==> src/rtl/uart_tx_arbiter.sv <==
// Round-robin arbiter sharing one UART transmitter among NUM_REQ byte-stream requesters.
// Messages are never interleaved: the owner keeps the transmitter until its last byte completes.
module uart_tx_arbiter #(
   parameter  int NUM_REQ        = 4,
   parameter  int TIMEOUT_CYCLES = 1024,
   localparam int GW             = $clog2(NUM_REQ)
) (
   input  logic                 clk,
   input  logic                 rst_n,
   input  logic                 enable,
   input  logic [NUM_REQ-1:0]   req_valid,
   input  logic [8*NUM_REQ-1:0] req_data,
   input  logic [NUM_REQ-1:0]   req_last,
   output logic [NUM_REQ-1:0]   req_ready,
   output logic                 tx_enabled,
   output logic                 tx_start,
   output logic [7:0]           tx_data,
   input  logic                 tx_busy,
   input  logic                 tx_done,
   output logic [GW-1:0]        grant_id,
   output logic                 locked,
   input  logic                 err_clear,
   output logic                 err_timeout
);

   localparam int CW = $clog2(TIMEOUT_CYCLES) + 1;

   typedef enum logic [1:0] {
      IDLE,
      START,
      WAIT_BUSY,
      WAIT_DONE
   } state_t;

   state_t               state_q, state_d;
   logic [7:0]           tx_data_q, tx_data_d;
   logic [GW-1:0]        grant_id_q, grant_id_d;
   logic                 locked_q, locked_d;
   logic [GW-1:0]        ptr_q, ptr_d;
   logic [CW-1:0]        cnt_q, cnt_d;
   logic                 err_q, err_d;

   logic [GW-1:0]        sel;
   logic [GW-1:0]        idx;
   logic                 sel_found;
   logic [GW-1:0]        next_ptr;
   logic [NUM_REQ-1:0]   ready_raw;
   logic                 start_raw;
   logic                 byte_done;

   assign next_ptr = (grant_id_q == GW'(NUM_REQ - 1)) ? '0 : grant_id_q + 1'b1;

   // Open message pins the choice to its owner; otherwise search upward from the pointer.
   always_comb begin
      sel       = grant_id_q;
      sel_found = 1'b0;
      idx       = '0;
      if (locked_q) begin
         sel_found = req_valid[grant_id_q];
      end else begin
         for (int i = NUM_REQ - 1; i >= 0; i--) begin
            idx = GW'((int'(ptr_q) + i) % NUM_REQ);
            if (req_valid[idx]) begin
               sel       = idx;
               sel_found = 1'b1;
            end
         end
      end
   end

   always_comb begin
      state_d    = state_q;
      tx_data_d  = tx_data_q;
      grant_id_d = grant_id_q;
      locked_d   = locked_q;
      ptr_d      = ptr_q;
      cnt_d      = cnt_q;
      err_d      = err_q & ~err_clear;
      ready_raw  = '0;
      start_raw  = 1'b0;
      byte_done  = 1'b0;

      unique case (state_q)
         IDLE: begin
            if (enable && sel_found) begin
               ready_raw[sel] = 1'b1;
               tx_data_d      = req_data[{sel, 3'b000} +: 8];
               grant_id_d     = sel;
               locked_d       = ~req_last[sel];
               state_d        = START;
            end
         end
         START: begin
            start_raw = 1'b1;
            cnt_d     = '0;
            state_d   = WAIT_BUSY;
         end
         WAIT_BUSY: begin
            cnt_d = cnt_q + 1'b1;
            if (tx_busy) begin
               state_d = WAIT_DONE;
            end else if (tx_done) begin
               byte_done = 1'b1;
            end else if (cnt_q == CW'(TIMEOUT_CYCLES - 1)) begin
               err_d    = 1'b1;
               locked_d = 1'b0;
               ptr_d    = next_ptr;
               state_d  = IDLE;
            end
         end
         WAIT_DONE: begin
            if (tx_done) begin
               byte_done = 1'b1;
            end
         end
         default: state_d = IDLE;
      endcase

      // A dropped enable at byte completion aborts the rest of the open message.
      if (byte_done) begin
         state_d = IDLE;
         if (!locked_q || !enable) begin
            locked_d = 1'b0;
            ptr_d    = next_ptr;
         end
      end
   end

   always_ff @(posedge clk or negedge rst_n) begin
      if (!rst_n) begin
         state_q    <= IDLE;
         tx_data_q  <= '0;
         grant_id_q <= '0;
         locked_q   <= 1'b0;
         ptr_q      <= '0;
         cnt_q      <= '0;
         err_q      <= 1'b0;
      end else begin
         state_q    <= state_d;
         tx_data_q  <= tx_data_d;
         grant_id_q <= grant_id_d;
         locked_q   <= locked_d;
         ptr_q      <= ptr_d;
         cnt_q      <= cnt_d;
         err_q      <= err_d;
      end
   end

   // Combinational outputs are gated by rst_n so the transmitter is released the instant reset asserts.
   assign req_ready   = rst_n ? ready_raw : '0;
   assign tx_start    = start_raw;
   assign tx_enabled  = rst_n & (enable | (state_q != IDLE));
   assign tx_data     = tx_data_q;
   assign grant_id    = grant_id_q;
   assign locked      = locked_q;
   assign err_timeout = err_q;

endmodule
==> config.mk <==
export PLATFORM = asap7
export DESIGN_NAME = uart_tx_arbiter
export DESIGN_NICKNAME = d
export VERILOG_FILES = /design/src/rtl/uart_tx_arbiter.sv
export SDC_FILE = /design/constraint.sdc
export NUM_CORES = 1
export LEC_CHECK = 0
export BUFFER_PORTS_ARGS = -buffer_cell BUFx2_ASAP7_75t_R
export CAP_MARGIN = 40
export CORE_UTILIZATION = 50
export CORNER = WC
export CTS_BUF_LIST = BUFx4_ASAP7_75t_R BUFx8_ASAP7_75t_R
export CTS_CLUSTER_DIAMETER = 15
export CTS_CLUSTER_SIZE = 14
export DETAILED_ROUTE_END_ITERATION = 8
export GPL_TIMING_DRIVEN = 0
export MAX_ROUTING_LAYER = M5
export PLACE_DENSITY = 0.91
export SLEW_MARGIN = 15
export SYNTH_ARGS = -nofsm -noshare
export SYNTH_HDL_FRONTEND = slang
export SYNTH_SLANG_ARGS = --single-unit
==> constraint.sdc <==
# times in ps, capacitances in fF
create_clock -name clk -period 660 [get_ports clk]
set_input_delay 165 -clock clk [delete_from_list [all_inputs] [get_ports clk]]
set_output_delay 165 -clock clk [all_outputs]
set_load 1 [all_outputs]
==> impl_results.md, run 1 <==
- IO buf count: 61
- Worst slew margin: 36.4%
- Post-synthesis register bit count: 27
- Worst Path Required: 495 ps
- Crit path max-delay family: compound AO/OA/AOI/OAI gates
- Hpwl dp: 545 µm
- Ant. Diodes: 0
- Worst Path Max Fanout: 7
- Global-route wire length before repair: 1200 µm
- Combinational fraction of design power: 74.6%
- Overflow after GRT: 0
- Max Fclk: 1.43 GHz
- CP dominant cell by count: BUFx6f
- Largest incremental delay on the critical path: 100 ps
- Num CTS Buffers: 3
- Fin crit share: 106%
- DR vias: 2,930
- Final worst slack: -37.7 ps
- Sw Share: 41.8%
- LEAKAGE: 452 nW
- FF/Latch Area: 10.2 µm²
- Vias in the first global route: 2,771
- Int Pwr: 0.000173 W
- Most frequent cells in the layout: 82 x BUFx2, 36 x INVx1, 33 x AO21x1
- Critical-path top delay cell: DFFASRHQNx1
- Critical path capture point type: output pin
- GRT Util Overall: 11.8%
- P per Cell Area: 7100 nW/µm²
- DRC: 0
- Worst Hold Class: flip-flop to flip-flop
- Top_reg_cell synth: DFFASRHQNx1
- Final setup TNS: -117 ps
- Cell count after synthesis: 267
- H-tree levels: 1
- Period minus WS final: 698 ps
- CP Class: flip-flop to output pin
- Total die area: 100 µm²
- First-pass DRT Iterations: 4
- Fill count: 330
- Post-Syn Area: 32.1 µm²
- Via-to-Cell Ratio: 6.72
- Max Clock Skew: 6.10 ps
- Failing checks: negative setup slack
- Clk root buf: BUFx4
- RD Place Congestion: 0.581
- Max VDD drop: 2.23 mV
- Sink Count: 27
- Ranking of synthesized cells by area: DFFASRHQNx1 32%, AO21x1 9.0%, OA21x2 7.3%, AND3x1 6.0%, OA211x2 5.1%
- Buf/Inv on CP: 3
- Die Ht: 10.0 µm
- Clk network pwr share: 6.5%
- Fin nets: 425
- Final-report hold violation count: 0
- Max clock buf depth: 2
- Clock slew at reported path FFs: 47 ps
- CORE AREA: 62.2 µm²
- Final ANT Viol Nets: 0
- Largest net degree at the start of global routing: 33
- Post-synthesis sequential area ratio: 31.9%
- Share of the synthesized area in the top cell type: 31.9%
- Worst path arrival time: 533 ps
- Slew @ Worst Pin: 204 ps
- Skew-Pair Late Insertion Delay: 81 ps
- Post-DP Area: 39.8 µm²
- Distinct cells, synth: 29
- # IOs: 64
- Sw power: 0.000125 W
- Share of cells above drive strength 1: 43.9%
- Final setup viols: 4
- Layout Area Growth over Synthesis: 30.8%
- WL per Instance: 1.68 µm
- TritonCTS clock tree: done
- Flop pwr share: 18.9%
- Cts hold-fix bufs: 0
- YS warnings: 1
- MaxCap Viol Count: 0
- Iter 0 DRT Violations: 49
- Status: complete, but fails checks
- Initial core utilization: 51.6%
- Commonest non-fill, non-tap cell in the layout: BUFx2
- Syn avg cell area: 0.120 µm²
- Largest area contributor in the synthesized netlist: DFFASRHQNx1
- Critical Path Start Type: flip-flop
- Crit path cell chain: BUFx6f -> AND2x4 -> AO221x1 -> AO32x1 -> AO221x2 -> BUFx6f -> NAND2x2 -> AND4x1 -> BUFx3
- Area of the multi-input gates: 18.7 µm²
- Die X: 10.0 µm
- Fraction of registers with async set/reset: 100%
- Final instance area: 42.0 µm²
- RSZ-0062 raised after global routing: true
- Slew Viols, Final: 0
- Cell Rows: 29
- Total Wirelength: 734 µm
[state kept, by name, summed over array words and instances (netlist names)]
register / cells
state_q: 2
grant_id: 2
tx_data: 8
err_timeout: 1
locked: 1
cnt_q: 11
ptr_q: 2
[stage by stage]
stage / util, % / instances / setup WS [ps] / hold slack, ps / total power, W
floorplan: - / 293 / 2.64 / 79.5 / 0.000225
global placement: 64.1 / 412 / -66.4 / 83.8 / 0.000253
detailed placement: 64.1 / 412 / -68.8 / 84.5 / 0.000256
CTS: 67.2 / 434 / -36.5 / 84.9 / 0.000293
global route: 67.5 / 436 / -51.3 / 86.7 / 0.000309
finish: 67.5 / 436 / -37.7 / 85.9 / 0.000298
[worst paths after layout]
path | cells after the start | slack (ps) | from | endpoint
worst max register to register | 11 | 102 | ptr_q[0]$_DFF_PN0_ | tx_data[6]$_DFFE_PN0P_
worst min register to register | 1 | 86 | err_timeout$_DFF_PN0_ | err_timeout$_DFF_PN0_
min in group asynchronous | 1 | 112 | rst_n | grant_id[1]$_DFFE_PN0P_
max in group asynchronous | 1 | 498 | rst_n | tx_data[1]$_DFFE_PN0P_
worst max-delay path | 9 | -38 | ptr_q[0]$_DFF_PN0_ | req_ready[0]
worst min-delay path | 1 | 86 | err_timeout$_DFF_PN0_ | err_timeout$_DFF_PN0_
[what timing repair did]
action | in CTS | in global routing
pin swaps | 10 | 2
setup buffers | 22 | 2
gates resized for setup | 16 | 2
endpoints found under the setup margin | 4 | 4
[routing by layer]
layer / part of all wire, % / GRT usage, % / wire length (µm) / up-vias
M6: 0 / - / 0 / 0
M3: 48 / 18.3 / 351 / 228
M5: 7.4 / 4.38 / 54 / 0
M4: 11 / 1.63 / 78 / 52
M2: 34 / 19.8 / 250 / 1510
M7: 0 / - / 0 / -
M1: - / - / - / 1140
[cell families (layout without fill, tap and decap cells)]
logic type             after synthesis  in the layout  share of synthesized area [%]
buffers and inverters               58            143                           10.9
other                                1             27                          0.136
flip-flops                          27             27                           31.9
AND/OR/NAND/NOR                     80             80                           22.9
AO/OA/AOI/OAI                       99             99                           33.1
XOR/XNOR                             2              2                           1.00
[cells in the mapped netlist (2+ instances only)]
master / n
AO32x1: 4
BUFx6f: 4
NAND2x1: 11
NOR2x1: 7
BUFx4f: 2
BUFx2: 8
AND2x2: 8
AND3x1: 22
AO221x1: 11
DFFASRHQNx1: 27
AOI21x1: 3
OR4x1: 6
OA211x2: 14
INVx1: 37
OR3x1: 13
OAI21x1: 9
INVx2: 4
AO21x1: 33
AND4x1: 5
OA21x2: 23
AND2x4: 2
OR2x2: 5
BUFx3: 3
[area by class of cell]
| cell class | instances | share of cell area (%) |
|---|---|---|
| timing repair buffer | 85 | 15.2 |
| inverter | 41 | 4.69 |
| sequential | 27 | 24.4 |
| multi-input combinational | 181 | 44.5 |
| clock buffer | 3 | 0.729 |
| tap | 58 | 4.03 |
| buffer | 13 | 3.44 |
| tie | 27 | 2.81 |
| clock inverter | 1 | 0.208 |
[power groups by stage]
stage	logic (W)	registers [W]	clock network (W)
global route	0.000232	0.0000571	0.0000207
detailed placement	0.000196	0.0000592	0
finish	0.000222	0.0000563	0.0000195
global placement	0.000194	0.0000591	0
floorplan	0.000167	0.0000580	0
CTS	0.000217	0.0000563	0.0000196
(Power assumes the default switching activity.)
==> run 2: changes to the inputs <==
--- a/config.mk
+++ b/config.mk
@@ -20,3 +20,4 @@
 export SYNTH_ARGS = -nofsm -noshare
 export SYNTH_HDL_FRONTEND = slang
 export SYNTH_SLANG_ARGS = --single-unit
+export TNS_END_PERCENT = 20
==> impl_results.md, run 2 (synthesis gave the netlist of run 1 again) <==
- Status: complete, but fails checks
- Failing checks: negative setup slack
- Global-route wire length before repair: 1160 µm (-3.4%)
- Overflow after GRT: 0 (unchanged)
- # IOs: 64 (unchanged)
- Iter 0 DRT Violations: 71 (+45%)
- LEAKAGE: 442 nW (-2.1%)
- Clock slew at reported path FFs: 46 ps (about the same)
- Layout Area Growth over Synthesis: 29.0%
- M3 Track Usage GR: 17.5% (-0.79 points)
- Reg with most FFs: cnt_q
- Hold Slack: 84.9 ps (-0.931 ps)
- Critical path capture point type: output pin
- Critical-path top delay cell: DFFASRHQNx1
- Max Clock Skew: 5.51 ps (-0.590 ps)
- Die X: 10.0 µm (unchanged)
- Busiest grt layer: M2
- Sink Count: 27 (unchanged)
- Max reg flops: 11 (unchanged)
- DR vias: 2,889 (-1.4%)
- Worst Path Required: 495 ps (about the same)
- Slew Viols, Final: 0 (unchanged)
- Num CTS Buffers: 3 (unchanged)
- CP Class: flip-flop to output pin
- Max Fclk: 1.42 GHz (-1.2%)
- WHS Path Cells: 1 (unchanged)
- Buf/Inv on CP: 3 (unchanged)
- Ant. Diodes: 0 (unchanged)
- Vias in the first global route: 2,710 (-2.2%)
- Fin crit share: 107% (+1.3 points)
- CORE AREA: 62.2 µm² (unchanged)
- Hold wc startpoint: err_timeout$_DFF_PN0_
- Total Wirelength: 720 µm (-1.9%)
- RSZ-0062 raised after global routing: true
- Hpwl dp: 545 µm (unchanged)
- Crit path max-delay family: compound AO/OA/AOI/OAI gates
- R2r startpoint: ptr_q[0]$_DFF_PN0_
- Worst slew margin: 34.9% (-1.4 points)
- Critical Path Start Type: flip-flop
- H-tree levels: 1 (unchanged)
- MaxCap Viol Count: 0 (unchanged)
- Share of cells above drive strength 1: 42.2% (-1.7 points)
- RD Place Congestion: 0.581 (unchanged)
- First-pass DRT Iterations: 4 (unchanged)
- TritonCTS clock tree: done
- Worst Hold Class: flip-flop to flip-flop
- WP depth: 9 (unchanged)
- Largest net degree at the start of global routing: 33 (unchanged)
- WL per Instance: 1.67 µm (-0.54%)
- Cell Rows: 29 (unchanged)
- Largest incremental delay on the critical path: 100 ps (about the same)
- Max VDD drop: 2.20 mV (-1.7%)
- Reg2Reg Setup Slack: 98 ps (-4 ps)
- GRT Util Overall: 11.4% (-0.41 points)
- Period minus WS final: 706 ps (+8.75 ps)
- Worst Path Max Fanout: 7 (unchanged)
- Crit path cell chain: BUFx6f -> AND2x4 -> AO221x1 -> AO32x1 -> AO221x2 -> AND2x4 -> OR4x1 -> INVx1 -> BUFx3
- Final-report hold violation count: 0 (unchanged)
- Worst-case reg-to-reg path depth: 11 (unchanged)
- Fin nets: 419 (-1.4%)
- Most frequent cells in the layout: 80 x BUFx2, 36 x INVx1, 33 x AO21x1
- Final instance area: 41.4 µm² (-1.4%)
- Die Ht: 10.0 µm (unchanged)
- CP dominant cell by count: AND2x4
- P per Cell Area: 7020 nW/µm² (-1.1%)
- Clk root buf: BUFx4
- Skew-Pair Late Insertion Delay: 80 ps (about the same)
- GR Util M4: 1.59% (-0.041 points)
- DRC: 0 (unchanged)
- Post-DP Area: 39.8 µm² (unchanged)
- Crit Reg-Reg Endpoint: locked$_DFF_PN0_
- Final setup viols: 4 (unchanged)
- IO buf count: 61 (unchanged)
- Via-to-Cell Ratio: 6.72 (about the same)
- Total die area: 100 µm² (unchanged)
- Commonest non-fill, non-tap cell in the layout: BUFx2
- Slew @ Worst Pin: 208 ps (+4.56 ps)
- Worst Hold End: err_timeout$_DFF_PN0_
- Initial core utilization: 51.6% (unchanged)
- Max clock buf depth: 2 (unchanged)
- Worst path arrival time: 541 ps (+9 ps)
- Grt M2 use: 19.0% (-0.82 points)
- Final ANT Viol Nets: 0 (unchanged)
- Final worst slack: -46.4 ps (-8.75 ps)
-- run 2: changes by cell type in the layout (fill, tap and decap cells not counted) --
| cell | change |
|---|---|
| NAND2x2 | -2 |
| BUFx6f | +2 |
| AND2x2 | +1 |
| BUFx3 | -6 |
| INVx5 | +1 |
| BUFx2 | -2 |
| AND4x2 | -1 |
| AND4x1 | +1 |
| INVx6 | -1 |
| NAND2x1 | +2 |
| AND2x4 | -1 |
-- run 2: worst max-delay path by stage --
stage | from | to
after floorplan | req_valid[2] | req_ready[1]
after global placement | req_valid[0] | req_ready[1]
after detailed placement | req_valid[0] | req_ready[1]
after CTS | ptr_q[0]$_DFF_PN0_ | req_ready[0]
after global routing | ptr_q[0]$_DFF_PN0_ | req_ready[0]
final | ptr_q[0]$_DFF_PN0_ | req_ready[1]
-- run 2: worst reg2reg max path, stage delays in order, from the launching register on --
cell and delay, ps:
DFFASRHQNx1 100, BUFx6f 41, AND2x4 34, AO221x1 45, AO32x1 53, AO221x2 62, BUFx6f 32, BUFx2 30
AO21x1 30, AO221x1 46, OA211x2 56, BUFx2 31
-- run 2: stage by stage --
stage	utilization, %	setup TNS, ps	total power, W	setup slack [ps]	cells
after floorplan	-	0	0.000225	2.64	293
after global placement	64.1	-242	0.000253	-66.4	412
after detailed placement	64.1	-261	0.000256	-68.8	412
after CTS	66.3	-146	0.000286	-42.6	428
after global routing	66.6	-221	0.000302	-63.0	430
final	66.6	-159	0.000291	-46.4	430
-- run 2: cell type report --
| cell class | instances | area (µm²) |
|---|---|---|
| fill | 331 | 20.8 |
| multi-input combinational | 181 | 18.5 |
| sequential | 27 | 10.2 |
| timing repair buffer | 78 | 5.88 |
| inverter | 41 | 1.95 |
| tap | 58 | 1.69 |
| buffer | 14 | 1.59 |
| tie | 27 | 1.18 |
| clock buffer | 3 | 0.306 |
| clock inverter | 1 | 0.0875 |
-- run 2: layer usage --
layer | vias to the layer above | routed length (µm)
M7 | - | 0
M6 | 0 | 0
M5 | 0 | 57
M4 | 48 | 76
M3 | 216 | 339
M2 | 1497 | 247
M1 | 1128 | -
-- run 2: repair_timing --
| action | CTS | global route |
|---|---|---|
| pin swaps | 6 | 3 |
| hold buffers | 0 | 0 |
| setup endpoints to repair | 4 | 4 |
| setup buffers | 15 | 2 |
| resized for setup | 11 | 1 |
-- run 2: where the power goes --
part           internal [W]  leakage (nW)  switching (W)
registers         0.0000491          56.8     0.00000725
logic              0.000113           379       0.000102
clock network    0.00000711          6.36      0.0000122
==> run 3: changes to the inputs <==
--- a/config.mk
+++ b/config.mk
@@ -14,7 +14,7 @@
 export CTS_CLUSTER_SIZE = 14
 export DETAILED_ROUTE_END_ITERATION = 8
 export GPL_TIMING_DRIVEN = 0
-export MAX_ROUTING_LAYER = M5
+export HOLD_SLACK_MARGIN = 6.0
 export PLACE_DENSITY = 0.91
 export SLEW_MARGIN = 15
 export SYNTH_ARGS = -nofsm -noshare
==> impl_results.md, run 3 (synthesis gave the netlist of run 1 again) <==
- Initial core utilization: 51.6% (unchanged)
- IO buf count: 61 (unchanged)
- H-tree levels: 1 (unchanged)
- Total Power: 0.000291 W (about the same)
- # IOs: 64 (unchanged)
- TritonCTS clock tree: done
- Die Ht: 10.0 µm (unchanged)
- Sink Count: 27 (unchanged)
- Critical-path top delay cell: DFFASRHQNx1
- Clk root buf: BUFx4
- GRT Util Overall: 8.76% (-2.6 points)
- Hpwl dp: 545 µm (unchanged)
- Pre-CTS WS: -68.7 ps (+0.100 ps)
- Layout Area Growth over Synthesis: 29.0% (unchanged)
- WP depth: 9 (unchanged)
- Global-route wire length before repair: 1150 µm (-0.26%)
- First-pass DRT Iterations: 4 (unchanged)
- LEAKAGE: 442 nW (unchanged)
- Reg with most FFs: cnt_q
- Slew @ Worst Pin: 207 ps (-1.42 ps)
- Failing checks: negative setup slack
- WL per Instance: 1.67 µm (-0.14%)
- WL M2: 235 µm (-4.9%)
- Iter 0 DRT Violations: 73 (+2.8%)
- Largest net degree at the start of global routing: 33 (unchanged)
- CP dominant cell by count: BUFx6f
- Worst slew margin: 35.4% (+0.44 points)
- DR vias: 2,941 (+1.8%)
- Worst path arrival time: 543 ps (about the same)
- Buf/Inv on CP: 3 (unchanged)
- Commonest non-fill, non-tap cell in the layout: BUFx2
- Worst Path Required: 495 ps (about the same)
- Total Wirelength: 719 µm (-0.14%)
- CP Class: flip-flop to output pin
- Fin crit share: 107% (+0.23 points)
- Share of cells above drive strength 1: 42.2% (unchanged)
- CORE AREA: 62.2 µm² (unchanged)
- Final ANT Viol Nets: 0 (unchanged)
- Skew-Pair Late Insertion Delay: 80 ps (about the same)
- WHS Path Cells: 1 (unchanged)
- Critical path capture point type: output pin
- Max Clock Skew: 5.56 ps (+0.0451 ps)
- MaxCap Viol Count: 0 (unchanged)
- Cell Rows: 29 (unchanged)
- Die X: 10.0 µm (unchanged)
- Final Non-Filler Cells: 430 (unchanged)
- Cts hold-fix bufs: 0 (unchanged)
- RD Place Congestion: 0.568 (-2.4%)
- Most frequent cells in the layout: 80 x BUFx2, 36 x INVx1, 33 x AO21x1
- M3 wire len: 341 µm (+0.59%)
- M4 wire len: 89 µm (+17%)
- Placed cells: 412 (unchanged)
- Crit path max-delay family: compound AO/OA/AOI/OAI gates
- Max VDD drop: 2.20 mV (about the same)
- Largest incremental delay on the critical path: 100 ps (about the same)
- Via-to-Cell Ratio: 6.84 (+1.8%)
- Final worst slack: -47.9 ps (-1.49 ps)
- RSZ-0062 raised after global routing: true
- P per Cell Area: 7030 nW/µm² (about the same)
- Final setup viols: 4 (unchanged)
- Max reg flops: 11 (unchanged)
- Period minus WS final: 708 ps (+1.49 ps)
- Final setup TNS: -161 ps (-2.19 ps)
- Worst Hold Class: flip-flop to flip-flop
- Crit path cell chain: BUFx6f -> AND2x4 -> AO221x1 -> AO32x1 -> AO221x2 -> BUFx6f -> NAND2x2 -> AND4x1 -> BUFx3
- Clock slew at reported path FFs: 46 ps (about the same)
- Worst-case reg-to-reg path depth: 11 (unchanged)
- Max clock buf depth: 2 (unchanged)
- Worst Path Max Fanout: 7 (unchanged)
- Num CTS Buffers: 3 (unchanged)
- Slew Viols, Final: 0 (unchanged)
- DRC: 0 (unchanged)
- Max Fclk: 1.41 GHz (-0.21%)
- Vias in the first global route: 2,714 (+0.15%)
- Ant. Diodes: 0 (unchanged)
- Final-report hold violation count: 0 (unchanged)
- Fin nets: 419 (unchanged)
- Core Util, Final: 66.6% (unchanged)
- Total die area: 100 µm² (unchanged)
- Critical Path Start Type: flip-flop
- Status: complete, but fails checks
- Overflow after GRT: 0 (unchanged)
run 3: cell counts in the layout (fill, tap and decap cells not counted):
No cell type changed its count.
run 3: layout make-up:
type,instances,area (µm²)
Fill cell,331,20.8
Timing Repair Buffer,78,5.88
Clock inverter,1,0.0875
Clock buffer,3,0.306
Tap cell,58,1.69
Multi-Input combinational cell,181,18.5
Buffer,14,1.59
Tie cell,27,1.18
Inverter,41,1.95
Sequential cell,27,10.2
run 3: timing repair:
item                                    4_1_cts  5_1_grt
pin swaps                                     6        3
endpoints found under the setup margin        4        4
resized for setup                            11        1
setup buffers                                15        2
run 3: routing by layer:
| metal | vias up | track usage (%) |
|---|---|---|
| M7 | - | 0 |
| M6 | 0 | 0 |
| M5 | 2 | 4.51 |
| M4 | 44 | 1.92 |
| M3 | 226 | 17.4 |
| M2 | 1541 | 18.9 |
| M1 | 1128 | - |
run 3: worst paths after layout:
check                                      startpoint                      to  slack [ps]
worst max-delay path               ptr_q[0]$_DFF_PN0_            req_ready[0]         -48
worst min-delay path            err_timeout$_DFF_PN0_   err_timeout$_DFF_PN0_          85
worst max register to register     ptr_q[0]$_DFF_PN0_  tx_data[0]$_DFFE_PN0P_          97
worst min register to register  err_timeout$_DFF_PN0_   err_timeout$_DFF_PN0_          85
max in group asynchronous                       rst_n  tx_data[1]$_DFFE_PN0P_         496
min in group asynchronous                       rst_n  tx_data[0]$_DFFE_PN0P_         111
run 3: metrics by stage:
step	hold slack, ps	area (µm²)
after floorplan	79.5	33.7
after detailed placement	84.5	39.8
after global routing	86.8	41.4
after global placement	83.8	39.8
after CTS	84.9	41.2
final	84.9	41.4
run 3: report_power, final:
group	total, W	switching [W]	internal [W]
registers	0.0000564	0.00000724	0.0000491
logic	0.000215	0.000102	0.000113
clock network	0.0000194	0.0000123	0.00000711
